--- config.mk ---
export PLATFORM = asap7
export DESIGN_NAME = mem_port_arbiter
export DESIGN_NICKNAME = d
export VERILOG_FILES = /design/src/rtl/mem_port_arbiter.sv
export SDC_FILE = /design/constraint.sdc
export NUM_CORES = 1
export LEC_CHECK = 0
export BUFFER_PORTS_ARGS = -buffer_cell BUFx2_ASAP7_75t_R
export CORE_MARGIN = 2.5
export CORE_UTILIZATION = 45
export CORNER = BC
export CTS_CLUSTER_DIAMETER = 5
export DETAILED_ROUTE_END_ITERATION = 6
export PLACE_DENSITY_LB_ADDON = 0.08
export SLEW_MARGIN = 40
export SYNTH_ARGS = -nofsm -noshare
export SYNTH_HDL_FRONTEND = slang
export SYNTH_SLANG_ARGS = --single-unit
--- constraint.sdc ---
# times in ps, capacitances in fF
create_clock -name clk -period 230 [get_ports clk]
set_input_delay 11.5 -clock clk [delete_from_list [all_inputs] [get_ports clk]]
set_output_delay 11.5 -clock clk [all_outputs]
set_load 2 [all_outputs]
--- src/rtl/mem_port_arbiter.sv ---
// mem_port_arbiter: shares one single-port memory between the fetch
// port (i_*) and the data port (d_*), one transaction at a time.
// Ports: clk, rst (sync, active-low); i_req/i_addr -> i_rdata/i_rvalid;
// d_req/d_addr/d_wmask/d_wdata -> d_rdata/d_rvalid; mem_req/mem_addr/
// mem_wmask/mem_wdata -> memory, mem_ack/mem_rdata <- memory; o_stall.
// Build option: define ARB_RR_EN for round-robin conflict resolution,
// otherwise data always beats fetch.
module mem_port_arbiter #(
  parameter int AW = 32,
  parameter int DW = 32
) (
  input  logic            clk,
  input  logic            rst,
  input  logic            i_req,
  input  logic [AW-1:0]   i_addr,
  output logic [DW-1:0]   i_rdata,
  output logic            i_rvalid,
  input  logic            d_req,
  input  logic [AW-1:0]   d_addr,
  input  logic [DW/8-1:0] d_wmask,
  input  logic [DW-1:0]   d_wdata,
  output logic [DW-1:0]   d_rdata,
  output logic            d_rvalid,
  output logic            mem_req,
  output logic [AW-1:0]   mem_addr,
  output logic [DW/8-1:0] mem_wmask,
  output logic [DW-1:0]   mem_wdata,
  input  logic            mem_ack,
  input  logic [DW-1:0]   mem_rdata,
  output logic            o_stall
);

  typedef enum logic [2:0] {
    IDLE,
    BUSY_I,
    BUSY_D,
    RESP_I,
    RESP_D
  } state_e;

  state_e          state_q, state_d;
  logic [AW-1:0]   addr_q, addr_d;
  logic [DW/8-1:0] wmask_q, wmask_d;
  logic [DW-1:0]   wdata_q, wdata_d;
  logic [DW-1:0]   i_rdata_q, i_rdata_d;
  logic [DW-1:0]   d_rdata_q, d_rdata_d;
  logic            pick_d, pick_i;

`ifdef ARB_RR_EN
  // 1 = fetch was served last, so data wins the next conflict.
  logic last_q, last_d;

  assign pick_d = d_req & ~(i_req & ~last_q);
`else
  assign pick_d = d_req;
`endif
  assign pick_i = i_req & ~pick_d;

  always_comb begin
    state_d   = state_q;
    addr_d    = addr_q;
    wmask_d   = wmask_q;
    wdata_d   = wdata_q;
    i_rdata_d = i_rdata_q;
    d_rdata_d = d_rdata_q;
`ifdef ARB_RR_EN
    last_d    = last_q;
`endif
    unique case (state_q)
      IDLE: begin
        unique case (1'b1)
          pick_d: begin
            state_d = BUSY_D;
            addr_d  = d_addr;
            wmask_d = d_wmask;
            wdata_d = d_wdata;
          end
          pick_i: begin
            state_d = BUSY_I;
            addr_d  = i_addr;
            wmask_d = '0;
            wdata_d = '0;
          end
          default: ;
        endcase
      end
      BUSY_I: begin
        if (mem_ack) begin
          state_d   = RESP_I;
          i_rdata_d = mem_rdata;
`ifdef ARB_RR_EN
          last_d    = 1'b1;
`endif
        end
      end
      BUSY_D: begin
        if (mem_ack) begin
          state_d   = RESP_D;
          d_rdata_d = mem_rdata;
`ifdef ARB_RR_EN
          last_d    = 1'b0;
`endif
        end
      end
      RESP_I:  state_d = IDLE;
      RESP_D:  state_d = IDLE;
      default: state_d = IDLE;
    endcase
  end

  always_ff @(posedge clk) begin
    if (!rst) begin
      state_q   <= IDLE;
      addr_q    <= '0;
      wmask_q   <= '0;
      wdata_q   <= '0;
      i_rdata_q <= '0;
      d_rdata_q <= '0;
`ifdef ARB_RR_EN
      last_q    <= 1'b1;
`endif
    end else begin
      state_q   <= state_d;
      addr_q    <= addr_d;
      wmask_q   <= wmask_d;
      wdata_q   <= wdata_d;
      i_rdata_q <= i_rdata_d;
      d_rdata_q <= d_rdata_d;
`ifdef ARB_RR_EN
      last_q    <= last_d;
`endif
    end
  end

  assign mem_req   = (state_q == BUSY_I) |
                     (state_q == BUSY_D);
  assign mem_addr  = addr_q;
  assign mem_wmask = wmask_q;
  assign mem_wdata = wdata_q;
  assign i_rvalid  = (state_q == RESP_I);
  assign d_rvalid  = (state_q == RESP_D);
  assign i_rdata   = i_rdata_q;
  assign d_rdata   = d_rdata_q;
  assign o_stall   = (i_req & ~i_rvalid) |
                     (d_req & ~d_rvalid);

endmodule

--- asap7_excerpts/config.mk ---
# Some lines of asap7/config.mk
# The design's config.mk overrides what is set with ?=.
export DONT_USE_CELLS          = *x1p*_ASAP7* *xp*_ASAP7*
export DONT_USE_CELLS          += SDF* ICG*
export MIN_ROUTING_LAYER       ?= M2
export MIN_CLK_ROUTING_LAYER   ?= M4
export MAX_ROUTING_LAYER       ?= M7
--- asap7_excerpts/tech.lef ---
# Some lines of asap7/lef/asap7_tech_1x_201209.lef
LAYER M2
  TYPE ROUTING ;
  DIRECTION HORIZONTAL ;
  WIDTH 0.018 ;
  PITCH 0.045 0.036 ;
END M2
LAYER M3
  TYPE ROUTING ;
  DIRECTION VERTICAL ;
  PITCH 0.036 ;
  WIDTH 0.018 ;
END M3
LAYER M4
  TYPE ROUTING ;
  DIRECTION HORIZONTAL ;
  PITCH 0.048 ;
  WIDTH 0.024 ;
END M4
LAYER M5
  TYPE ROUTING ;
  DIRECTION VERTICAL ;
  PITCH 0.048 ;
  WIDTH 0.024 ;
END M5
LAYER M6
  TYPE ROUTING ;
  DIRECTION HORIZONTAL ;
  PITCH 0.064 ;
  WIDTH 0.032 ;
END M6
LAYER M7
  TYPE ROUTING ;
  DIRECTION VERTICAL ;
  PITCH 0.064 ;
  WIDTH 0.032 ;
  TYPE ROUTING ;
  DIRECTION VERTICAL ;
END M7
# Some lines of asap7/lef/asap7sc7p5t_28_R_1x_220121a.lef
SITE asap7sc7p5t
  CLASS CORE ;
  SIZE 0.054 BY 0.270 ;
END asap7sc7p5t
--- asap7_excerpts/setRC.tcl ---
# Some lines of asap7/setRC.tcl
# kohm/um and fF/um, for estimates until the routed wires are extracted.
set_layer_rc -layer M2 -resistance 4.62311E-02 -capacitance 1.84542E-01
set_layer_rc -layer M3 -resistance 3.63251E-02 -capacitance 1.53955E-01
set_layer_rc -layer M4 -resistance 2.03083E-02 -capacitance 1.89434E-01
set_layer_rc -layer M5 -resistance 1.93005E-02 -capacitance 1.71593E-01
set_layer_rc -layer M6 -resistance 1.18619E-02 -capacitance 1.76146E-01
set_layer_rc -layer M7 -resistance 1.25311E-02 -capacitance 1.47030E-01
set_wire_rc -signal -resistance 3.23151E-02 -capacitance 1.73323E-01
set_wire_rc -clock -resistance 5.13971E-02 -capacitance 1.44549E-01
--- asap7_excerpts/cells.lib ---
/* Excerpt of the cell library that the flow read, with its values unchanged. It holds, for a
   selection of cell families, the type with the most instances after synthesis (run 1). Some cells
   of the worst setup path after layout (run 1) are included. Some of that path's arcs have their
   delay table, with only the index points near the path's slews and loads. The other tables are
   samples, cut to their first index points. All files have the units and conditions of the first.
   Everything else is left out. */
/* asap7/lib/NLDM/asap7sc7p5t_INVBUF_RVT_FF_nldm_220122.lib.gz */
library (asap7sc7p5t_INVBUF_RVT_FF_nldm_211120) {
  delay_model : table_lookup;
  capacitive_load_unit (1,ff);
  leakage_power_unit : "1pW";
  time_unit : "1ps";
  voltage_unit : "1V";
  nom_temperature : 0;
  nom_voltage : 0.77;
  operating_conditions (PVT_0P77V_0C) {
    process : 1;
    temperature : 0;
    voltage : 0.77;
  }
  lu_table_template (delay_template_7x7_x1) {
    variable_1 : input_net_transition;
    variable_2 : total_output_net_capacitance;
  }
  cell (BUFx2_ASAP7_75t_R) {
    area : 0.0729;
    leakage_power () {
      value : 86.9786;
    }
    pin (Y) {
      direction : output;
      function : "A";
    }
    pin (A) {
      direction : input;
      capacitance : 0.577042;
    }
  }
  cell (INVx1_ASAP7_75t_R) {
    area : 0.04374;
    leakage_power () {
      value : 32.6162;
    }
    pin (Y) {
      direction : output;
      function : "!A";
      timing () {
        related_pin : "A";
        timing_sense : negative_unate;
        timing_type : combinational;
        cell_fall (delay_template_7x7_x1) {
          index_1 ("40, 80");
          index_2 ("0.72, 1.44, 2.88");
          values ( \
            "9.35102, 13.0167, 18.6943", \
            "11.6061, 16.525, 24.021" \
          );
        }
      }
    }
    pin (A) {
      direction : input;
      capacitance : 0.683716;
    }
  }
}
/* asap7/lib/NLDM/asap7sc7p5t_OA_RVT_FF_nldm_211120.lib.gz */
library (asap7sc7p5t_OA_RVT_FF_nldm_211120) {
  cell (OA211x2_ASAP7_75t_R) {
    area : 0.11664;
    leakage_power () {
      value : 109.87;
    }
    pin (Y) {
      direction : output;
      function : "(A1 * B * C) + (A2 * B * C)";
    }
    pin (A1) {
      direction : input;
      capacitance : 0.541166;
    }
    pin (A2) {
      direction : input;
      capacitance : 0.570419;
    }
    pin (B) {
      direction : input;
      capacitance : 0.437017;
    }
    pin (C) {
      direction : input;
      capacitance : 0.447261;
    }
  }
}
/* asap7/lib/NLDM/asap7sc7p5t_SIMPLE_RVT_FF_nldm_211120.lib.gz */
library (asap7sc7p5t_SIMPLE_RVT_FF_nldm_250407) {
  lu_table_template (delay_template_7x7) {
    variable_1 : input_net_transition;
    variable_2 : total_output_net_capacitance;
  }
  cell (NAND2x1_ASAP7_75t_R) {
    area : 0.08748;
    cell_leakage_power : 73.0228;
    leakage_power () {
      value : 73.0228;
    }
    pin (Y) {
      direction : output;
      function : "(!A) + (!B)";
      timing () {
        related_pin : "B";
        timing_sense : negative_unate;
        timing_type : combinational;
        cell_rise (delay_template_7x7) {
          index_1 ("80, 160");
          index_2 ("0.72, 1.44");
          values ( \
            "18.2496, 23.0692", \
            "25.8527, 32.0535" \
          );
        }
      }
    }
    pin (A) {
      direction : input;
      capacitance : 1.07898;
    }
    pin (B) {
      direction : input;
      capacitance : 1.08055;
    }
  }
  cell (OR4x2_ASAP7_75t_R) {
    area : 0.11664;
    pin (Y) {
      direction : output;
      function : "(A) + (B) + (C) + (D)";
      timing () {
        related_pin : "C";
        timing_sense : positive_unate;
        timing_type : combinational;
        cell_fall (delay_template_7x7) {
          index_1 ("10, 20, 40, 80");
          index_2 ("1.44, 2.88");
          values ( \
            "32.0426, 35.3186", \
            "33.772, 37.0467", \
            "37.1491, 40.4303", \
            "42.4906, 45.891" \
          );
        }
      }
    }
    pin (A) {
      direction : input;
      capacitance : 0.656953;
    }
    pin (B) {
      direction : input;
      capacitance : 0.61397;
    }
    pin (C) {
      direction : input;
      capacitance : 0.611683;
    }
    pin (D) {
      direction : input;
      capacitance : 0.629715;
    }
  }
}
/* asap7/lib/NLDM/asap7sc7p5t_SEQ_RVT_FF_nldm_220123.lib */
library (asap7sc7p5t_SEQ_RVT_FF_nldm_220123) {
  lu_table_template (delay_template_7x7) {
    variable_1 : input_net_transition;
    variable_2 : total_output_net_capacitance;
  }
  power_lut_template (passive_power_template_7x1) {
    variable_1 : input_transition_time;
  }
  cell (DFFHQNx1_ASAP7_75t_R) {
    area : 0.2916;
    leakage_power () {
      value : 150.698;
    }
    pin (QN) {
      direction : output;
      function : "IQN";
      timing () {
        related_pin : "CLK";
        timing_sense : non_unate;
        timing_type : rising_edge;
        cell_rise (delay_template_7x7) {
          index_1 ("5, 10, 20");
          index_2 ("2.88, 5.76");
          values ( \
            "42.5329, 51.6495", \
            "44.0722, 53.2093", \
            "46.6707, 55.7888" \
          );
        }
      }
    }
    pin (CLK) {
      direction : input;
      capacitance : 0.52201;
      internal_power () {
        when : "(!D * !QN)";
        fall_power (passive_power_template_7x1) {
          index_1 ("5, 10, 20");
          values ( \
            "0.729938, 0.724046, 0.718802" \
          );
        }
      }
    }
    pin (D) {
      direction : input;
      capacitance : 0.62135;
    }
    ff (IQN,IQNN) {
      clocked_on : "CLK";
      next_state : "!D";
    }
  }
}
# Cells and area after synthesis (run 1), for the excerpt's cell types
[synth_cells_by_type] cell_type="INVx1" count=138 area_um2=6.036
[synth_cells_by_type] cell_type="DFFHQNx1" count=135 area_um2=39.366
[synth_cells_by_type] cell_type="OA211x2" count=99 area_um2=11.547
[synth_cells_by_type] cell_type="NAND2x1" count=97 area_um2=8.486
[synth_cells_by_type] cell_type="BUFx2" count=49 area_um2=3.572
[synth_cells_by_type] cell_type="other types (11)" count=156 area_um2=14.930
[synth_cells_by_type] cell_type="all cells" count=674 area_um2=83.937

# Worst setup path after layout (run 1), arc by arc
# Extracted parasitics: loads include the wires, and delays are computed at the effective capacitance, not at the whole load.
[layout_path_start] path_kind="register to register" launch_clk_at_ps=61.1
[layout_path_arcs] cell_type="DFFHQNx1" pins="CLK to QN" edge_in_out="rise to rise" input_wire_delay_ps=0.0 input_slew_ps=11.7 load_fF=5.41 cell_delay_ps=52.3
[layout_path_arcs] cell_type="INVx1" pins="A to Y" edge_in_out="rise to fall" input_wire_delay_ps=0.4 input_slew_ps=41.3 load_fF=2.84 cell_delay_ps=18.6
[layout_path_arcs] cell_type="OR4x2" pins="C to Y" edge_in_out="fall to fall" input_wire_delay_ps=0.2 input_slew_ps=23.6 load_fF=2.19 cell_delay_ps=36.0
[layout_path_arcs] cell_type="BUFx6f" pins="A to Y" edge_in_out="fall to fall" input_wire_delay_ps=0.2 input_slew_ps=14.4 load_fF=50.75 cell_delay_ps=19.7
[layout_path_arcs] cell_type="NAND2x1" pins="B to Y" edge_in_out="fall to rise" input_wire_delay_ps=33.5 input_slew_ps=111.0 load_fF=0.75 cell_delay_ps=21.4
[layout_path_arcs] cell_type="OA211x2" pins="B to Y" edge_in_out="rise to rise" input_wire_delay_ps=0.1 input_slew_ps=23.4 load_fF=0.63 cell_delay_ps=22.1
[layout_path_arcs] cell_type="BUFx2" pins="A to Y" edge_in_out="rise to rise" input_wire_delay_ps=0.0 input_slew_ps=10.3 load_fF=0.76 cell_delay_ps=13.4
[layout_path_end] t_arrival_ps=279.1 t_required_ps=283.8 path_slack_ps=4.7

==> report_table.html, run 1 <==
<table>
<tr><th>Metric</th><th>Value</th></tr>
<tr><th colspan="2">Placement</th></tr>
<tr><td>Number of port buffers</td><td>272</td></tr>
<tr><td>Placed cell areas</td><td>104 um^2</td></tr>
<tr><td>DP HPWL</td><td>1940 um</td></tr>
<tr><td>Routability congestion estimate from global placement</td><td>0.554</td></tr>
<tr><th colspan="2">Setup path</th></tr>
<tr><td>Worst-path cell with the longest stage delay</td><td>DFFHQNx1_ASAP7_75t_R</td></tr>
<tr><td>Slack of the worst reg-to-reg path</td><td>5 ps</td></tr>
<tr><td>Total number of cells along the worst setup path</td><td>6</td></tr>
<tr><td>RR Startpoint</td><td>state_q[0]$_SDFFE_PN0P_</td></tr>
<tr><td>Max incr delay on CP</td><td>52 ps</td></tr>
<tr><td>Number of cell instances on the worst register-to-register path</td><td>6</td></tr>
<tr><td>Worst Path Max Fanout</td><td>52</td></tr>
<tr><td>Critical Setup Path Class</td><td>reg -&gt; reg</td></tr>
<tr><td>Arrival time at the worst endpoint</td><td>279 ps</td></tr>
<tr><td>Type of element launching the critical path</td><td>flip-flop</td></tr>
<tr><td>Critical Path RT</td><td>284 ps</td></tr>
<tr><td>Critical path's top delay family</td><td>simple AND/OR/NAND/NOR gates</td></tr>
<tr><td>CP cell instances</td><td>INVx1 -&gt; OR4x2 -&gt; BUFx6f -&gt; NAND2x1 -&gt; OA211x2 -&gt; BUFx2</td></tr>
<tr><td>Kind of end point of the critical path</td><td>flip-flop</td></tr>
<tr><td>Critical path buffer and inverter count</td><td>3</td></tr>
<tr><td>Terminus of the critical flop-to-flop path</td><td>d_rdata[18]$_SDFFE_PN0P_</td></tr>
<tr><th colspan="2">Floorplan</th></tr>
<tr><td>Number of cell rows</td><td>49</td></tr>
<tr><td>Initial cell density of the core</td><td>46.6%</td></tr>
<tr><td>Height of the die</td><td>18.7 um</td></tr>
<tr><td>Horizontal die dimension</td><td>18.7 um</td></tr>
<tr><td>Placeable Area</td><td>180 um^2</td></tr>
<tr><td>Count of boundary I/O pins</td><td>273</td></tr>
<tr><td>Area of the die</td><td>348 um^2</td></tr>
<tr><th colspan="2">Timing</th></tr>
<tr><td>Maximum achievable frequency</td><td>4.44 GHz</td></tr>
<tr><td>Worst slew margin relative to its limit</td><td>63.4%</td></tr>
<tr><td>Final total negative setup slack</td><td>0 ps</td></tr>
<tr><td>Final Cycle Share</td><td>98.0%</td></tr>
<tr><td>Worst Hold Margin</td><td>1.29 ps</td></tr>
<tr><td>Endpoints failing setup</td><td>0</td></tr>
<tr><td>RSZ-0062 raised after global routing</td><td>false</td></tr>
<tr><td>Fin crit period</td><td>225 ps</td></tr>
<tr><td>Number of pins with negative max-slew slack in the final report</td><td>0</td></tr>
<tr><td>Number of endpoints with negative hold slack in the final report</td><td>0</td></tr>
<tr><td>Slew at the pin closest to its max-slew limit</td><td>117 ps</td></tr>
<tr><td>Skew final</td><td>2.97 ps</td></tr>
<tr><th colspan="2">Cells and area</th></tr>
<tr><td>Total of fill cells in the finished design</td><td>861</td></tr>
<tr><td>Multi-input logic area</td><td>34.3 um^2</td></tr>
<tr><td>Most frequent cells in the layout</td><td>605 x BUFx2_ASAP7_75t_R, 138 x INVx1_ASAP7_75t_R, 135 x DFFHQNx1_ASAP7_75t_R, 99 x OA211x2_ASAP7_75t_R, 97 x NAND2x1_ASAP7_75t_R</td></tr>
<tr><td>Most common cell after layout, fill and taps aside</td><td>BUFx2_ASAP7_75t_R</td></tr>
<tr><td>Number of diodes</td><td>0</td></tr>
<tr><td>Layout-stage area growth over the synthesis result</td><td>60.5%</td></tr>
<tr><td>Fraction of layout cells with a size suffix above 1</td><td>62.4%</td></tr>
<tr><td>Number of nets in the final layout</td><td>1394</td></tr>
<tr><td>FF/Latch Area</td><td>39.4 um^2</td></tr>
<tr><td>Final Instance Area</td><td>135 um^2</td></tr>
<tr><th colspan="2">CTS</th></tr>
<tr><td>Inserted Clock Buffers</td><td>17</td></tr>
<tr><td>Count of H-tree levels built during CTS</td><td>4</td></tr>
<tr><td>Clock transition at the registers of the reported paths</td><td>12 ps</td></tr>
<tr><td>Clock latency on the worst-skew pair</td><td>61 ps</td></tr>
<tr><td>CTS sink count</td><td>135</td></tr>
<tr><td>Longest Clk Path Bufs</td><td>2</td></tr>
<tr><td>Post-CTS setup buffer count</td><td>0</td></tr>
<tr><td>Clk root buf</td><td>BUFx4_ASAP7_75t_R</td></tr>
<tr><td>Clock tree from TritonCTS</td><td>done</td></tr>
<tr><th colspan="2">Logic synthesis</th></tr>
<tr><td>Sequential cell area fraction in the yosys report</td><td>46.9%</td></tr>
<tr><td>Combined area of all synthesized cells</td><td>83.9 um^2</td></tr>
<tr><td>Number of warnings printed during yosys synthesis</td><td>1</td></tr>
<tr><td>Post-synth cell types</td><td>16</td></tr>
<tr><td>Flop and latch count out of synthesis</td><td>135</td></tr>
<tr><td>Post-Synthesis Net Count</td><td>811</td></tr>
<tr><td>Synthesized netlist cell count</td><td>674</td></tr>
<tr><td>Syn_area_per_cell</td><td>0.125 um^2</td></tr>
<tr><th colspan="2">Status</th></tr>
<tr><td>Status</td><td>finished clean</td></tr>
<tr><th colspan="2">GRT</th></tr>
<tr><td>First-pass GRT wire length</td><td>3980 um</td></tr>
<tr><td>Global routing usage summed across all routing layers</td><td>9.11%</td></tr>
<tr><td>Leftover overflow at the end of global routing</td><td>0</td></tr>
<tr><td>Via count of the first global-routing pass</td><td>7565</td></tr>
<tr><td>Pin count of the biggest net entering global routing</td><td>53</td></tr>
<tr><th colspan="2">Job</th></tr>
<tr><td>Maxcap violations</td><td>0</td></tr>
<tr><th colspan="2">Worst hold path</th></tr>
<tr><td>Hold_sp</td><td>rst</td></tr>
<tr><td>Hold WC Path Type</td><td>in -&gt; reg</td></tr>
<tr><td>Hold Path Depth</td><td>2</td></tr>
<tr><td>Worst min-delay path endpoint</td><td>d_rdata[15]$_SDFFE_PN0P_</td></tr>
<tr><th colspan="2">Detailed routing</th></tr>
<tr><td>Antenna violation net count after detailed routing</td><td>0</td></tr>
<tr><td>Average vias per placed instance</td><td>6.19</td></tr>
<tr><td>Overall via count from detail_route</td><td>8466</td></tr>
<tr><td>Starting DRT DRC Count</td><td>172</td></tr>
<tr><td>Remaining DRCs</td><td>0</td></tr>
<tr><td>Post-Route WL</td><td>2900 um</td></tr>
<tr><td>Pre-antenna DRT Iters</td><td>4</td></tr>
<tr><td>WL per Instance</td><td>2.12 um</td></tr>
<tr><th colspan="2">Power and ir drop</th></tr>
<tr><td>Leakage power figure</td><td>84.1 nW</td></tr>
<tr><td>Power density cells</td><td>20100 mW/mm^2</td></tr>
<tr><td>Maximum VDD drop</td><td>6510 uV</td></tr>
<tr><td>Pwr Total</td><td>0.00271 W</td></tr>
</table>
kinds of logic (layout without fill, tap and decap cells):
logic type	count (synthesis)	after routing	share of synthesized area (%)
buffers and inverters	195	791	12.3
and+or+nand+nor	173	173	18.1
DFF	135	135	46.9
xor gates and xnor gates	1	1	0.191
AOI/OAI and AO/OA	170	170	22.5
Yosys cell counts:
| cell type | instances | share of area (%) |
|---|---|---|
| INVx1_ASAP7_75t_R | 138 | 7.2 |
| DFFHQNx1_ASAP7_75t_R | 135 | 47 |
| OA211x2_ASAP7_75t_R | 99 | 14 |
| NAND2x1_ASAP7_75t_R | 97 | 10 |
| BUFx2_ASAP7_75t_R | 49 | 4.3 |
| AND2x2_ASAP7_75t_R | 37 | 3.9 |
| AO32x1_ASAP7_75t_R | 36 | 5.0 |
| AND3x1_ASAP7_75t_R | 35 | 3.6 |
| AO21x1_ASAP7_75t_R | 33 | 3.4 |
| BUFx3_ASAP7_75t_R | 8 | 0.83 |
| OR4x1_ASAP7_75t_R | 2 | 0.24 |
| AND4x1_ASAP7_75t_R | 1 | 0.12 |
| AND5x1_ASAP7_75t_R | 1 | 0.14 |
| OAI21x1_ASAP7_75t_R | 1 | 0.14 |
| OAI22x1_ASAP7_75t_R | 1 | 0.17 |
| XOR2x2_ASAP7_75t_R | 1 | 0.19 |
how the worst max path moves through the flow:
stage,from,slack (ps),to
finish,state_q[0]$_SDFFE_PN0P_,5,d_rdata[18]$_SDFFE_PN0P_
CTS,state_q[1]$_SDFFE_PN0P_,16,mem_wdata[7]$_SDFFE_PN0P_
detailed placement,state_q[1]$_SDFFE_PN0P_,25,mem_addr[25]$_SDFFE_PN0P_
floorplan,state_q[1]$_SDFFE_PN0P_,45,i_rdata[23]$_SDFFE_PN0P_
global route,state_q[0]$_SDFFE_PN0P_,7,d_rdata[18]$_SDFFE_PN0P_
global placement,state_q[1]$_SDFFE_PN0P_,32,mem_addr[13]$_SDFFE_PN0P_
final cells by class:
class | count | area share [%]
timing repair buffer | 621 | 34.1
sequential | 135 | 29.2
multi-input combinational | 344 | 25.5
inverter | 138 | 4.48
clock buffer | 23 | 3.76
tap | 98 | 2.12
clock inverter | 9 | 0.812
routing by layer:
| metal | routed length, um | track usage (%) | vias to the layer above |
|---|---|---|---|
| M7 | 0 | 0 | - |
| M6 | 0 | 0 | 0 |
| M5 | 227 | 4.46 | 0 |
| M4 | 461 | 6.96 | 157 |
| M3 | 1330 | 17.4 | 663 |
| M2 | 876 | 16.2 | 4256 |
| M1 | - | - | 3390 |
stage by stage:
stage	util, %	cells	worst slack [ps]
floorplan	-	674	44.5
global placement	58.0	1005	31.6
detailed placement	58.0	1005	25.0
CTS	69.9	1246	15.8
global route	74.8	1368	7.08
finish	74.8	1368	4.71
worst register-to-register path, delay by kind of cell (launching register included):
kind            cells  stage delay (ps)
simple gates        2               91
compound gates      1               22
flops               1               52
buf+inv             3               52
power by group:
part	total [W]	internal [W]	leakage, nW	switching, W
Sequential	0.00103	0.000986	22.0	0.0000435
Combinational	0.000628	0.000353	56.6	0.000275
Clock	0.00105	0.000652	5.59	0.000402
state kept, by name, summed over array words and instances (netlist names):
register / flops
d_rdata: 32
i_rdata: 32
mem_addr: 32
mem_wdata: 32
mem_wmask: 4
state_q: 3
timing repair:
item / CTS / global route
endpoints found under the hold margin: 135 / 44
hold buffers: 209 / 122
setup endpoints to repair: 0 / 0
gates resized for setup: 0 / 0
No activity file was read; power rests on OpenSTA's default activity.
==> inputs of run 2 (changes only) <==
==> constraint.sdc (replaced) <==
# times in ps, capacitances in fF
create_clock -name clk -period 230 [get_ports clk]
set_input_delay 0 -clock clk [delete_from_list [all_inputs] [get_ports clk]]
set_output_delay 0 -clock clk [all_outputs]
set_load 2 [all_outputs]
==> run 2 against run 1 <==
Net effect: setup slack lost 2.5 ps; register-to-register slack lost 3 ps; via count grew 7.3%; final cell count grew 7.9%; core utilization grew 4.1 points; die area is the same; global-route usage is essentially flat; cell area grew 5.4%; critical path depth grew 1; critical endpoint is now mem_wdata[2]$_SDFFE_PN0P_; largest cell class unchanged; largest power group is now sequential cells; highest routed layer unchanged.
==> report_table.html, run 2 (same netlist as run 1, synthesis figures left out) <==
<table>
<tr><th>Metric</th><th>Value</th></tr>
<tr><th colspan="2">CTS</th></tr>
<tr><td>Post-CTS setup buffer count</td><td>0 (unchanged)</td></tr>
<tr><td>CTS sink count</td><td>135 (unchanged)</td></tr>
<tr><td>Cells resized by post-CTS repair</td><td>0 (unchanged)</td></tr>
<tr><td>Inserted Clock Buffers</td><td>17 (unchanged)</td></tr>
<tr><td>Clk root buf</td><td>BUFx4_ASAP7_75t_R</td></tr>
<tr><td>Total of hold buffers inserted after clock tree synthesis</td><td>210 (+0.48%)</td></tr>
<tr><td>Longest Clk Path Bufs</td><td>2 (unchanged)</td></tr>
<tr><td>Clock transition at the registers of the reported paths</td><td>12 ps (about the same)</td></tr>
<tr><td>Clock tree from TritonCTS</td><td>done</td></tr>
<tr><td>Clock latency on the worst-skew pair</td><td>61 ps (about the same)</td></tr>
<tr><td>Count of H-tree levels built during CTS</td><td>4 (unchanged)</td></tr>
<tr><th colspan="2">Setup path</th></tr>
<tr><td>Critical Setup Path Class</td><td>reg -&gt; reg</td></tr>
<tr><td>Most repeated library cell on the critical path</td><td>BUFx2_ASAP7_75t_R</td></tr>
<tr><td>Critical Path RT</td><td>285 ps (about the same)</td></tr>
<tr><td>Max incr delay on CP</td><td>52 ps (about the same)</td></tr>
<tr><td>Slack of the worst reg-to-reg path</td><td>2 ps (-3 ps)</td></tr>
<tr><td>Arrival time at the worst endpoint</td><td>283 ps (+4 ps)</td></tr>
<tr><td>Type of element launching the critical path</td><td>flip-flop</td></tr>
<tr><td>CP cell instances</td><td>AND3x1 -&gt; OAI21x1 -&gt; BUFx3 -&gt; AO32x1 -&gt; BUFx2 -&gt; AND2x2 -&gt; BUFx2</td></tr>
<tr><td>Critical path's top delay family</td><td>buffers and inverters</td></tr>
<tr><td>Worst Path Max Fanout</td><td>29 (-44%)</td></tr>
<tr><td>Critical path buffer and inverter count</td><td>3 (unchanged)</td></tr>
<tr><td>Worst-path cell with the longest stage delay</td><td>DFFHQNx1_ASAP7_75t_R</td></tr>
<tr><td>Kind of end point of the critical path</td><td>flip-flop</td></tr>
<tr><th colspan="2">Placement</th></tr>
<tr><td>DP HPWL</td><td>1930 um (-0.58%)</td></tr>
<tr><td>Placed cell areas</td><td>104 um^2 (-0.14%)</td></tr>
<tr><td>Routability congestion estimate from global placement</td><td>0.558 (+0.60%)</td></tr>
<tr><td>Number of port buffers</td><td>272 (unchanged)</td></tr>
<tr><th colspan="2">Power and ir drop</th></tr>
<tr><td>Share of power burned in the clock network</td><td>36.7% (-2.2 points)</td></tr>
<tr><td>Power density cells</td><td>19100 mW/mm^2 (-5.2%)</td></tr>
<tr><td>Part of the power in combinational logic</td><td>25.3% (+2.1 points)</td></tr>
<tr><td>Pwr Total</td><td>0.00271 W (about the same)</td></tr>
<tr><td>Switching power</td><td>0.000715 W (-0.73%)</td></tr>
<tr><td>Switching part of the total power</td><td>26.4% (-0.19 points)</td></tr>
<tr><td>Power Internal</td><td>0.00200 W (+0.23%)</td></tr>
<tr><td>Maximum VDD drop</td><td>6320 uV (-2.9%)</td></tr>
<tr><td>Seq pwr share</td><td>38.0% (about the same)</td></tr>
<tr><td>Leakage power figure</td><td>89.5 nW (+6.4%)</td></tr>
<tr><th colspan="2">GRT</th></tr>
<tr><td>Via count of the first global-routing pass</td><td>7614 (+0.65%)</td></tr>
<tr><td>First-pass GRT wire length</td><td>3990 um (+0.33%)</td></tr>
<tr><td>Leftover overflow at the end of global routing</td><td>0 (unchanged)</td></tr>
<tr><td>Global routing usage summed across all routing layers</td><td>9.08% (-0.022 points)</td></tr>
<tr><td>Pin count of the biggest net entering global routing</td><td>51 (-3.8%)</td></tr>
<tr><th colspan="2">Detailed routing</th></tr>
<tr><td>Remaining DRCs</td><td>0 (unchanged)</td></tr>
<tr><td>Wire length on M4</td><td>465 um (+0.87%)</td></tr>
<tr><td>M2 WL</td><td>918 um (+4.8%)</td></tr>
<tr><td>Antenna violation net count after detailed routing</td><td>0 (unchanged)</td></tr>
<tr><td>Starting DRT DRC Count</td><td>184 (+7.0%)</td></tr>
<tr><td>Length of routed M3 wiring</td><td>1470 um (+11%)</td></tr>
<tr><td>Pre-antenna DRT Iters</td><td>4 (unchanged)</td></tr>
<tr><td>Post-Route WL</td><td>3070 um (+5.9%)</td></tr>
<tr><td>WL per Instance</td><td>2.08 um (-1.8%)</td></tr>
<tr><td>Overall via count from detail_route</td><td>9080 (+7.3%)</td></tr>
<tr><td>Average vias per placed instance</td><td>6.15 (-0.60%)</td></tr>
<tr><th colspan="2">Cells and area</th></tr>
<tr><td>Number of diodes</td><td>0 (unchanged)</td></tr>
<tr><td>Fraction of layout cells with a size suffix above 1</td><td>65.3% (+2.9 points)</td></tr>
<tr><td>Most common cell after layout, fill and taps aside</td><td>BUFx2_ASAP7_75t_R</td></tr>
<tr><td>Layout-stage area growth over the synthesis result</td><td>69.2%</td></tr>
<tr><td>Final Instance Area</td><td>142 um^2 (+5.4%)</td></tr>
<tr><td>Most frequent cells in the layout</td><td>714 x BUFx2_ASAP7_75t_R, 138 x INVx1_ASAP7_75t_R, 135 x DFFHQNx1_ASAP7_75t_R, 99 x OA211x2_ASAP7_75t_R, 97 x NAND2x1_ASAP7_75t_R</td></tr>
<tr><td>Number of nets in the final layout</td><td>1504 (+7.9%)</td></tr>
<tr><th colspan="2">Timing</th></tr>
<tr><td>Maximum achievable frequency</td><td>4.39 GHz (-1.1%)</td></tr>
<tr><td>Number of endpoints with negative hold slack in the final report</td><td>0 (unchanged)</td></tr>
<tr><td>Number of pins with negative max-slew slack in the final report</td><td>0 (unchanged)</td></tr>
<tr><td>Final Cycle Share</td><td>99.1% (+1.1 points)</td></tr>
<tr><td>Worst slew margin relative to its limit</td><td>70.5% (+7.1 points)</td></tr>
<tr><td>Endpoints failing setup</td><td>0 (unchanged)</td></tr>
<tr><td>Fin crit period</td><td>228 ps (+2.53 ps)</td></tr>
<tr><td>Skew final</td><td>3.21 ps (+0.239 ps)</td></tr>
<tr><td>Slew at the pin closest to its max-slew limit</td><td>94.5 ps (-22.6 ps)</td></tr>
<tr><th colspan="2">Floorplan</th></tr>
<tr><td>Initial cell density of the core</td><td>46.6% (unchanged)</td></tr>
<tr><td>Horizontal die dimension</td><td>18.7 um (unchanged)</td></tr>
<tr><td>Height of the die</td><td>18.7 um (unchanged)</td></tr>
<tr><td>Count of boundary I/O pins</td><td>273 (unchanged)</td></tr>
<tr><td>Area of the die</td><td>348 um^2 (unchanged)</td></tr>
<tr><td>Number of cell rows</td><td>49 (unchanged)</td></tr>
<tr><td>Placeable Area</td><td>180 um^2 (unchanged)</td></tr>
<tr><th colspan="2">Worst hold path</th></tr>
<tr><td>Hold WC Path Type</td><td>in -&gt; reg</td></tr>
<tr><th colspan="2">Status</th></tr>
<tr><td>Status</td><td>finished clean</td></tr>
<tr><th colspan="2">Job</th></tr>
<tr><td>Maxcap violations</td><td>0 (unchanged)</td></tr>
</table>
==> run 2: changes by cell type in the layout (fill, tap and decap cells not counted) <==
| cell | before | now |
|---|---|---|
| BUFx4f_ASAP7_75t_R | 0 | 1 |
| BUFx12_ASAP7_75t_R | 1 | 2 |
| BUFx2_ASAP7_75t_R | 605 | 714 |
| CKINVDCx5p33_ASAP7_75t_R | 1 | 0 |
| INVx3_ASAP7_75t_R | 3 | 5 |
| INVx6_ASAP7_75t_R | 3 | 1 |
| BUFx6f_ASAP7_75t_R | 8 | 7 |
| BUFx24_ASAP7_75t_R | 3 | 2 |
==> run 2: final cells by class <==
class / instances / area [um^2]
sequential: 135 / 39.4
tap: 98 / 2.86
timing repair buffer: 731 / 53.9
clock inverter: 8 / 0.685
clock buffer: 22 / 4.83
fill: 817 / 38.0
inverter: 138 / 6.04
multi-input combinational: 344 / 34.3
==> run 2: worst paths after layout <==
check / from / endpoint / cells past startpoint
max: state_q[1]$_SDFFE_PN0P_ / mem_wdata[2]$_SDFFE_PN0P_ / 7
min: d_wdata[14] / mem_wdata[14]$_SDFFE_PN0P_ / 6
max reg2reg: state_q[1]$_SDFFE_PN0P_ / mem_wdata[2]$_SDFFE_PN0P_ / 7
min reg2reg: state_q[2]$_SDFFE_PN0P_ / state_q[0]$_SDFFE_PN0P_ / 1
==> run 2: tightest hold or removal path: stages <==
cell and delay [ps]:
BUFx2_ASAP7_75t_R 10, BUFx2_ASAP7_75t_R 12, BUFx2_ASAP7_75t_R 12, AO32x1_ASAP7_75t_R 16
BUFx2_ASAP7_75t_R 12, AND2x2_ASAP7_75t_R 13
==> run 2: through the flow <==
stage                     setup TNS [ps]  instances  util, %  setup slack [ps]  hold WS (ps)
after global routing              -0.672       1476     78.9            -0.672         0.191
after global placement                 0       1004     57.9              41.1          21.0
after CTS                              0       1244     69.5              12.5         -35.9
after floorplan                        0        674        -              44.5          5.67
after detailed placement               0       1004     57.9              37.0          21.3
final                                  0       1476     78.9              2.18          2.70
==> run 2: metal layers <==
layer	global-route usage [%]	part of all wire [%]	up-vias
M3	17.3	48	690
M4	6.73	15	177
M7	0	0	-
M2	16.4	30	4605
M5	4.49	7.0	0
M6	0	0	0
M1	-	-	3608
==> run 2: power groups by stage <==
stage	sequential (W)	clock, W	combinational [W]
floorplan	0.00105	0	0.000321
global placement	0.00105	0	0.000470
detailed placement	0.00106	0	0.000475
CTS	0.00103	0.000996	0.000557
global route	0.00103	0.00103	0.000714
finish	0.00103	0.000994	0.000687
==> inputs of run 3 (changes only) <==
--- a/config.mk
+++ b/config.mk
@@ -5,6 +5,7 @@
 export SDC_FILE = /design/constraint.sdc
 export NUM_CORES = 1
 export LEC_CHECK = 0
+export ABC_AREA = 1
 export BUFFER_PORTS_ARGS = -buffer_cell BUFx2_ASAP7_75t_R
 export CORE_MARGIN = 2.5
 export CORE_UTILIZATION = 45
@@ -12,6 +13,7 @@
 export CTS_CLUSTER_DIAMETER = 5
 export DETAILED_ROUTE_END_ITERATION = 6
 export PLACE_DENSITY_LB_ADDON = 0.08
+export RECOVER_POWER = 50
 export SLEW_MARGIN = 40
 export SYNTH_ARGS = -nofsm -noshare
 export SYNTH_HDL_FRONTEND = slang
==> run 3 against run 2 <==
Net effect: the flow now finishes with violations (negative hold slack); area after synthesis up 12%; global-route usage down 0.71 points; cell area up 9.5%; power up 16%; synthesized cell count up 6.8%; first-iteration DRC count down 39%; clock skew down 0.58 ps; die area up 8.7%; count of clock-buffer cells in the layout unchanged; maximum frequency up 4.6%; largest cell class unchanged.
==> report_table.html, run 3 <==
<table>
<tr><th>Metric</th><th>Value</th></tr>
<tr><th colspan="2">Power and ir drop</th></tr>
<tr><td>Part of the power in combinational logic</td><td>32.0% (+6.7 points)</td></tr>
<tr><td>Power density cells</td><td>20200 mW/mm^2 (+6.0%)</td></tr>
<tr><td>Share of power burned in the clock network</td><td>32.6% (-4.1 points)</td></tr>
<tr><td>Maximum VDD drop</td><td>7770 uV (+23%)</td></tr>
<tr><td>Leakage power figure</td><td>90.6 nW (+1.2%)</td></tr>
<tr><td>Seq pwr share</td><td>35.3% (-2.7 points)</td></tr>
<tr><td>Switching power</td><td>0.000976 W (+37%)</td></tr>
<tr><td>Power Internal</td><td>0.00217 W (+8.8%)</td></tr>
<tr><td>Switching part of the total power</td><td>31.0% (+4.6 points)</td></tr>
<tr><th colspan="2">GRT</th></tr>
<tr><td>First-pass GRT wire length</td><td>4070 um (+1.9%)</td></tr>
<tr><td>Leftover overflow at the end of global routing</td><td>0 (unchanged)</td></tr>
<tr><td>Via count of the first global-routing pass</td><td>7721 (+1.4%)</td></tr>
<tr><td>Global routing usage summed across all routing layers</td><td>8.37% (-0.71 points)</td></tr>
<tr><td>Pin count of the biggest net entering global routing</td><td>65 (+27%)</td></tr>
<tr><th colspan="2">Floorplan</th></tr>
<tr><td>Height of the die</td><td>19.5 um (+4.3%)</td></tr>
<tr><td>Count of boundary I/O pins</td><td>273 (unchanged)</td></tr>
<tr><td>Initial cell density of the core</td><td>46.6% (about the same)</td></tr>
<tr><td>Placeable Area</td><td>202 um^2 (+12%)</td></tr>
<tr><td>Area of the die</td><td>378 um^2 (+8.7%)</td></tr>
<tr><td>Number of cell rows</td><td>52 (+6.1%)</td></tr>
<tr><td>Horizontal die dimension</td><td>19.5 um (+4.3%)</td></tr>
<tr><th colspan="2">Setup path</th></tr>
<tr><td>Arrival time at the worst endpoint</td><td>271 ps (-12 ps)</td></tr>
<tr><td>Type of element launching the critical path</td><td>flip-flop</td></tr>
<tr><td>Critical Path RT</td><td>283 ps (-2 ps)</td></tr>
<tr><td>Number of cell instances on the worst register-to-register path</td><td>8 (+1)</td></tr>
<tr><td>Max incr delay on CP</td><td>57 ps (+5 ps)</td></tr>
<tr><td>Most repeated library cell on the critical path</td><td>BUFx2_ASAP7_75t_R</td></tr>
<tr><td>Worst Path Max Fanout</td><td>24 (-17%)</td></tr>
<tr><td>Critical Setup Path Class</td><td>reg -&gt; reg</td></tr>
<tr><td>Critical path's top delay family</td><td>buffers and inverters</td></tr>
<tr><td>Kind of end point of the critical path</td><td>flip-flop</td></tr>
<tr><td>Slack of the worst reg-to-reg path</td><td>12 ps (+10 ps)</td></tr>
<tr><td>Terminus of the critical flop-to-flop path</td><td>d_rdata[5]$_SDFFE_PN0P_</td></tr>
<tr><td>RR Startpoint</td><td>state_q[0]$_SDFFE_PN0P_</td></tr>
<tr><td>Worst-path cell with the longest stage delay</td><td>DFFHQNx1_ASAP7_75t_R</td></tr>
<tr><td>Critical path buffer and inverter count</td><td>3 (unchanged)</td></tr>
<tr><td>CP cell instances</td><td>NAND2x1 -&gt; NOR2x2 -&gt; NAND2x2 -&gt; BUFx3 -&gt; OAI21x1 -&gt; BUFx2 -&gt; AOI21x1 -&gt; BUFx2</td></tr>
<tr><th colspan="2">CTS</th></tr>
<tr><td>Count of H-tree levels built during CTS</td><td>4 (unchanged)</td></tr>
<tr><td>Longest Clk Path Bufs</td><td>2 (unchanged)</td></tr>
<tr><td>Inserted Clock Buffers</td><td>17 (unchanged)</td></tr>
<tr><td>Clock latency on the worst-skew pair</td><td>61 ps (about the same)</td></tr>
<tr><td>CTS sink count</td><td>135 (unchanged)</td></tr>
<tr><td>Clk root buf</td><td>BUFx4_ASAP7_75t_R</td></tr>
<tr><td>Clock transition at the registers of the reported paths</td><td>12 ps (about the same)</td></tr>
<tr><td>Clock tree from TritonCTS</td><td>done</td></tr>
<tr><td>Post-CTS setup buffer count</td><td>0 (unchanged)</td></tr>
<tr><th colspan="2">Logic synthesis</th></tr>
<tr><td>Most frequently used cell type in the post-synthesis netlist</td><td>INVx1_ASAP7_75t_R</td></tr>
<tr><td>Share of flip-flops with an asynchronous set or reset</td><td>0% (unchanged)</td></tr>
<tr><td>Area share of the leading cell type in the synthesized netlist</td><td>41.9% (-5.0 points)</td></tr>
<tr><td>Post-Synthesis Net Count</td><td>857 (+5.7%)</td></tr>
<tr><td>Sequential cell area fraction in the yosys report</td><td>41.9% (-5.0 points)</td></tr>
<tr><td>Syn_area_per_cell</td><td>0.131 um^2 (+4.8%)</td></tr>
<tr><td>Synthesized netlist cell count</td><td>720 (+6.8%)</td></tr>
<tr><td>Top post-synthesis cells by count</td><td>141 x INVx1_ASAP7_75t_R, 135 x DFFHQNx1_ASAP7_75t_R, 98 x AOI21x1_ASAP7_75t_R, 70 x AND3x1_ASAP7_75t_R, 66 x OAI21x1_ASAP7_75t_R</td></tr>
<tr><td>Cell types with the largest area share after synthesis</td><td>DFFHQNx1_ASAP7_75t_R 42%, AOI21x1_ASAP7_75t_R 12%, OAI21x1_ASAP7_75t_R 8.2%</td></tr>
<tr><td>Cell type contributing the most total cell area after synthesis</td><td>DFFHQNx1_ASAP7_75t_R</td></tr>
<tr><td>Flop and latch count out of synthesis</td><td>135 (unchanged)</td></tr>
<tr><td>Top FF cell, synth</td><td>DFFHQNx1_ASAP7_75t_R</td></tr>
<tr><td>Post-synth cell types</td><td>21 (+5)</td></tr>
<tr><td>Combined area of all synthesized cells</td><td>94.0 um^2 (+12%)</td></tr>
<tr><td>Number of warnings printed during yosys synthesis</td><td>1 (unchanged)</td></tr>
<tr><th colspan="2">Cells and area</th></tr>
<tr><td>Final Instance Area</td><td>156 um^2 (+9.5%)</td></tr>
<tr><td>Most common cell after layout, fill and taps aside</td><td>BUFx2_ASAP7_75t_R</td></tr>
<tr><td>Number of diodes</td><td>0 (unchanged)</td></tr>
<tr><td>Layout-stage area growth over the synthesis result</td><td>65.4%</td></tr>
<tr><td>Number of nets in the final layout</td><td>1600 (+6.4%)</td></tr>
<tr><td>Most frequent cells in the layout</td><td>758 x BUFx2_ASAP7_75t_R, 141 x INVx1_ASAP7_75t_R, 135 x DFFHQNx1_ASAP7_75t_R, 98 x AOI21x1_ASAP7_75t_R, 70 x AND3x1_ASAP7_75t_R</td></tr>
<tr><td>Fraction of layout cells with a size suffix above 1</td><td>58.5% (-6.8 points)</td></tr>
<tr><th colspan="2">Timing</th></tr>
<tr><td>RSZ-0062 raised after global routing</td><td>false</td></tr>
<tr><td>Worst Hold Margin</td><td>-17.9 ps (-20.6 ps)</td></tr>
<tr><td>Final Cycle Share</td><td>94.7% (-4.3 points)</td></tr>
<tr><td>Number of endpoints with negative hold slack in the final report</td><td>36 (+36)</td></tr>
<tr><td>Skew final</td><td>2.63 ps (-0.576 ps)</td></tr>
<tr><td>Slew at the pin closest to its max-slew limit</td><td>112 ps (+17.7 ps)</td></tr>
<tr><td>Endpoints failing setup</td><td>0 (unchanged)</td></tr>
<tr><td>Fin crit period</td><td>218 ps (-9.92 ps)</td></tr>
<tr><td>Worst slew margin relative to its limit</td><td>64.9% (-5.5 points)</td></tr>
<tr><td>Number of pins with negative max-slew slack in the final report</td><td>0 (unchanged)</td></tr>
<tr><td>Maximum achievable frequency</td><td>4.59 GHz (+4.6%)</td></tr>
<tr><td>Final total negative setup slack</td><td>0 ps (unchanged)</td></tr>
<tr><th colspan="2">Placement</th></tr>
<tr><td>DP HPWL</td><td>1970 um (+2.1%)</td></tr>
<tr><td>Routability congestion estimate from global placement</td><td>0.533 (-4.4%)</td></tr>
<tr><td>Number of port buffers</td><td>272 (unchanged)</td></tr>
<tr><td>Placed cell areas</td><td>114 um^2 (+9.5%)</td></tr>
<tr><th colspan="2">Detailed routing</th></tr>
<tr><td>Overall via count from detail_route</td><td>9169 (+0.98%)</td></tr>
<tr><td>Average vias per placed instance</td><td>5.80 (-5.7%)</td></tr>
<tr><td>Length of routed M3 wiring</td><td>1410 um (-4.5%)</td></tr>
<tr><td>Post-Route WL</td><td>3010 um (-2.1%)</td></tr>
<tr><td>M2 WL</td><td>1030 um (+12%)</td></tr>
<tr><td>Top metal layer carrying routed signals</td><td>M5</td></tr>
<tr><td>Remaining DRCs</td><td>0 (unchanged)</td></tr>
<tr><td>Antenna violation net count after detailed routing</td><td>0 (unchanged)</td></tr>
<tr><td>Starting DRT DRC Count</td><td>113 (-39%)</td></tr>
<tr><td>WL per Instance</td><td>1.90 um (-8.6%)</td></tr>
<tr><td>Wire length on M4</td><td>374 um (-20%)</td></tr>
<tr><td>Pre-antenna DRT Iters</td><td>4 (unchanged)</td></tr>
<tr><th colspan="2">Status</th></tr>
<tr><td>Failing checks</td><td>negative hold slack</td></tr>
<tr><td>Status</td><td>complete, but fails checks</td></tr>
<tr><th colspan="2">Job</th></tr>
<tr><td>Maxcap violations</td><td>0 (unchanged)</td></tr>
<tr><th colspan="2">Worst hold path</th></tr>
<tr><td>Hold WC Path Type</td><td>in -&gt; reg</td></tr>
<tr><td>Hold_sp</td><td>mem_rdata[9]</td></tr>
<tr><td>Worst min-delay path endpoint</td><td>i_rdata[9]$_SDFFE_PN0P_</td></tr>
<tr><td>Hold Path Depth</td><td>5 (-1)</td></tr>
</table>
[run 3: cell count changes after synthesis, sizes merged, moves of 38 or more]
cell,change
OA21,+38
OAI21,+65
AOI21,+98
NAND2,-91
NOR2,+73
OA211,-99
[run 3: final cells by class]
class                   instances  area, um^2
clock buffers                  22        4.78
clock inverters                10        1.17
repair buffers                780        58.0
well taps                     104        3.03
multi-input cells             388        43.0
flip-flops and latches        135        39.4
fillers                       975        46.2
inverters                     141        6.17
[run 3: how the worst max path moves through the flow]
stage,startpoint,slack (ps),to,cells after the start
2_1_floorplan,state_q[0]$_SDFFE_PN0P_,57,d_rdata[14]$_SDFFE_PN0P_,7
3_3_place_gp,state_q[0]$_SDFFE_PN0P_,42,d_rdata[14]$_SDFFE_PN0P_,6
3_5_place_dp,state_q[0]$_SDFFE_PN0P_,40,d_rdata[14]$_SDFFE_PN0P_,6
4_1_cts,state_q[0]$_SDFFE_PN0P_,18,d_rdata[11]$_SDFFE_PN0P_,8
5_1_grt,state_q[0]$_SDFFE_PN0P_,5,d_rdata[5]$_SDFFE_PN0P_,8
6_report,state_q[0]$_SDFFE_PN0P_,12,d_rdata[5]$_SDFFE_PN0P_,8
[run 3: worst reg2reg max path, delay by kind of cell, from the launching register on]
family,cells,stage delay (ps)
flops,1,57
compound gates,2,32
simple gates,3,55
buf+inv,3,67
[run 3: kinds of logic (layout without fill, tap and decap cells)]
family | Yosys count | after routing | share of synthesized area [%]
AO/OA/AOI/OAI | 235 | 235 | 30.5
buffers and inverters | 197 | 953 | 12.3
AND/OR/NAND/NOR | 153 | 153 | 15.3
flip-flops | 135 | 135 | 41.9
[run 3: power by group through the flow]
| stage | registers (W) | clock network, W | logic, W |
|---|---|---|---|
| floorplan | 0.00113 | 0 | 0.000536 |
| global placement | 0.00114 | 0 | 0.000751 |
| detailed placement | 0.00114 | 0 | 0.000752 |
| CTS | 0.00111 | 0.00103 | 0.000876 |
| global route | 0.00112 | 0.00106 | 0.00105 |
| finish | 0.00111 | 0.00103 | 0.00101 |
[run 3: timing repair]
action | CTS | global route
hold buffers | 222 | 264
endpoints found under the hold margin | 135 | 112
gates resized for setup | 0 | 0
[run 3: through the flow]
stage          total power, W  setup slack [ps]  std cells  util (%)
2_1_floorplan         0.00167              57.5        720         -
3_3_place_gp          0.00189              42.1       1062      56.6
3_5_place_dp          0.00189              40.5       1062      56.6
4_1_cts               0.00302              18.0       1316      67.6
5_1_grt               0.00323              5.10       1580      77.1
6_report              0.00315              12.1       1580      77.1
[run 3: layer usage]
metal	GRT usage (%)	vias up
M1	-	3799
M2	15.7	4681
M3	15.0	525
M4	6.41	164
M5	4.51	0
M6	0	0
M7	0	-
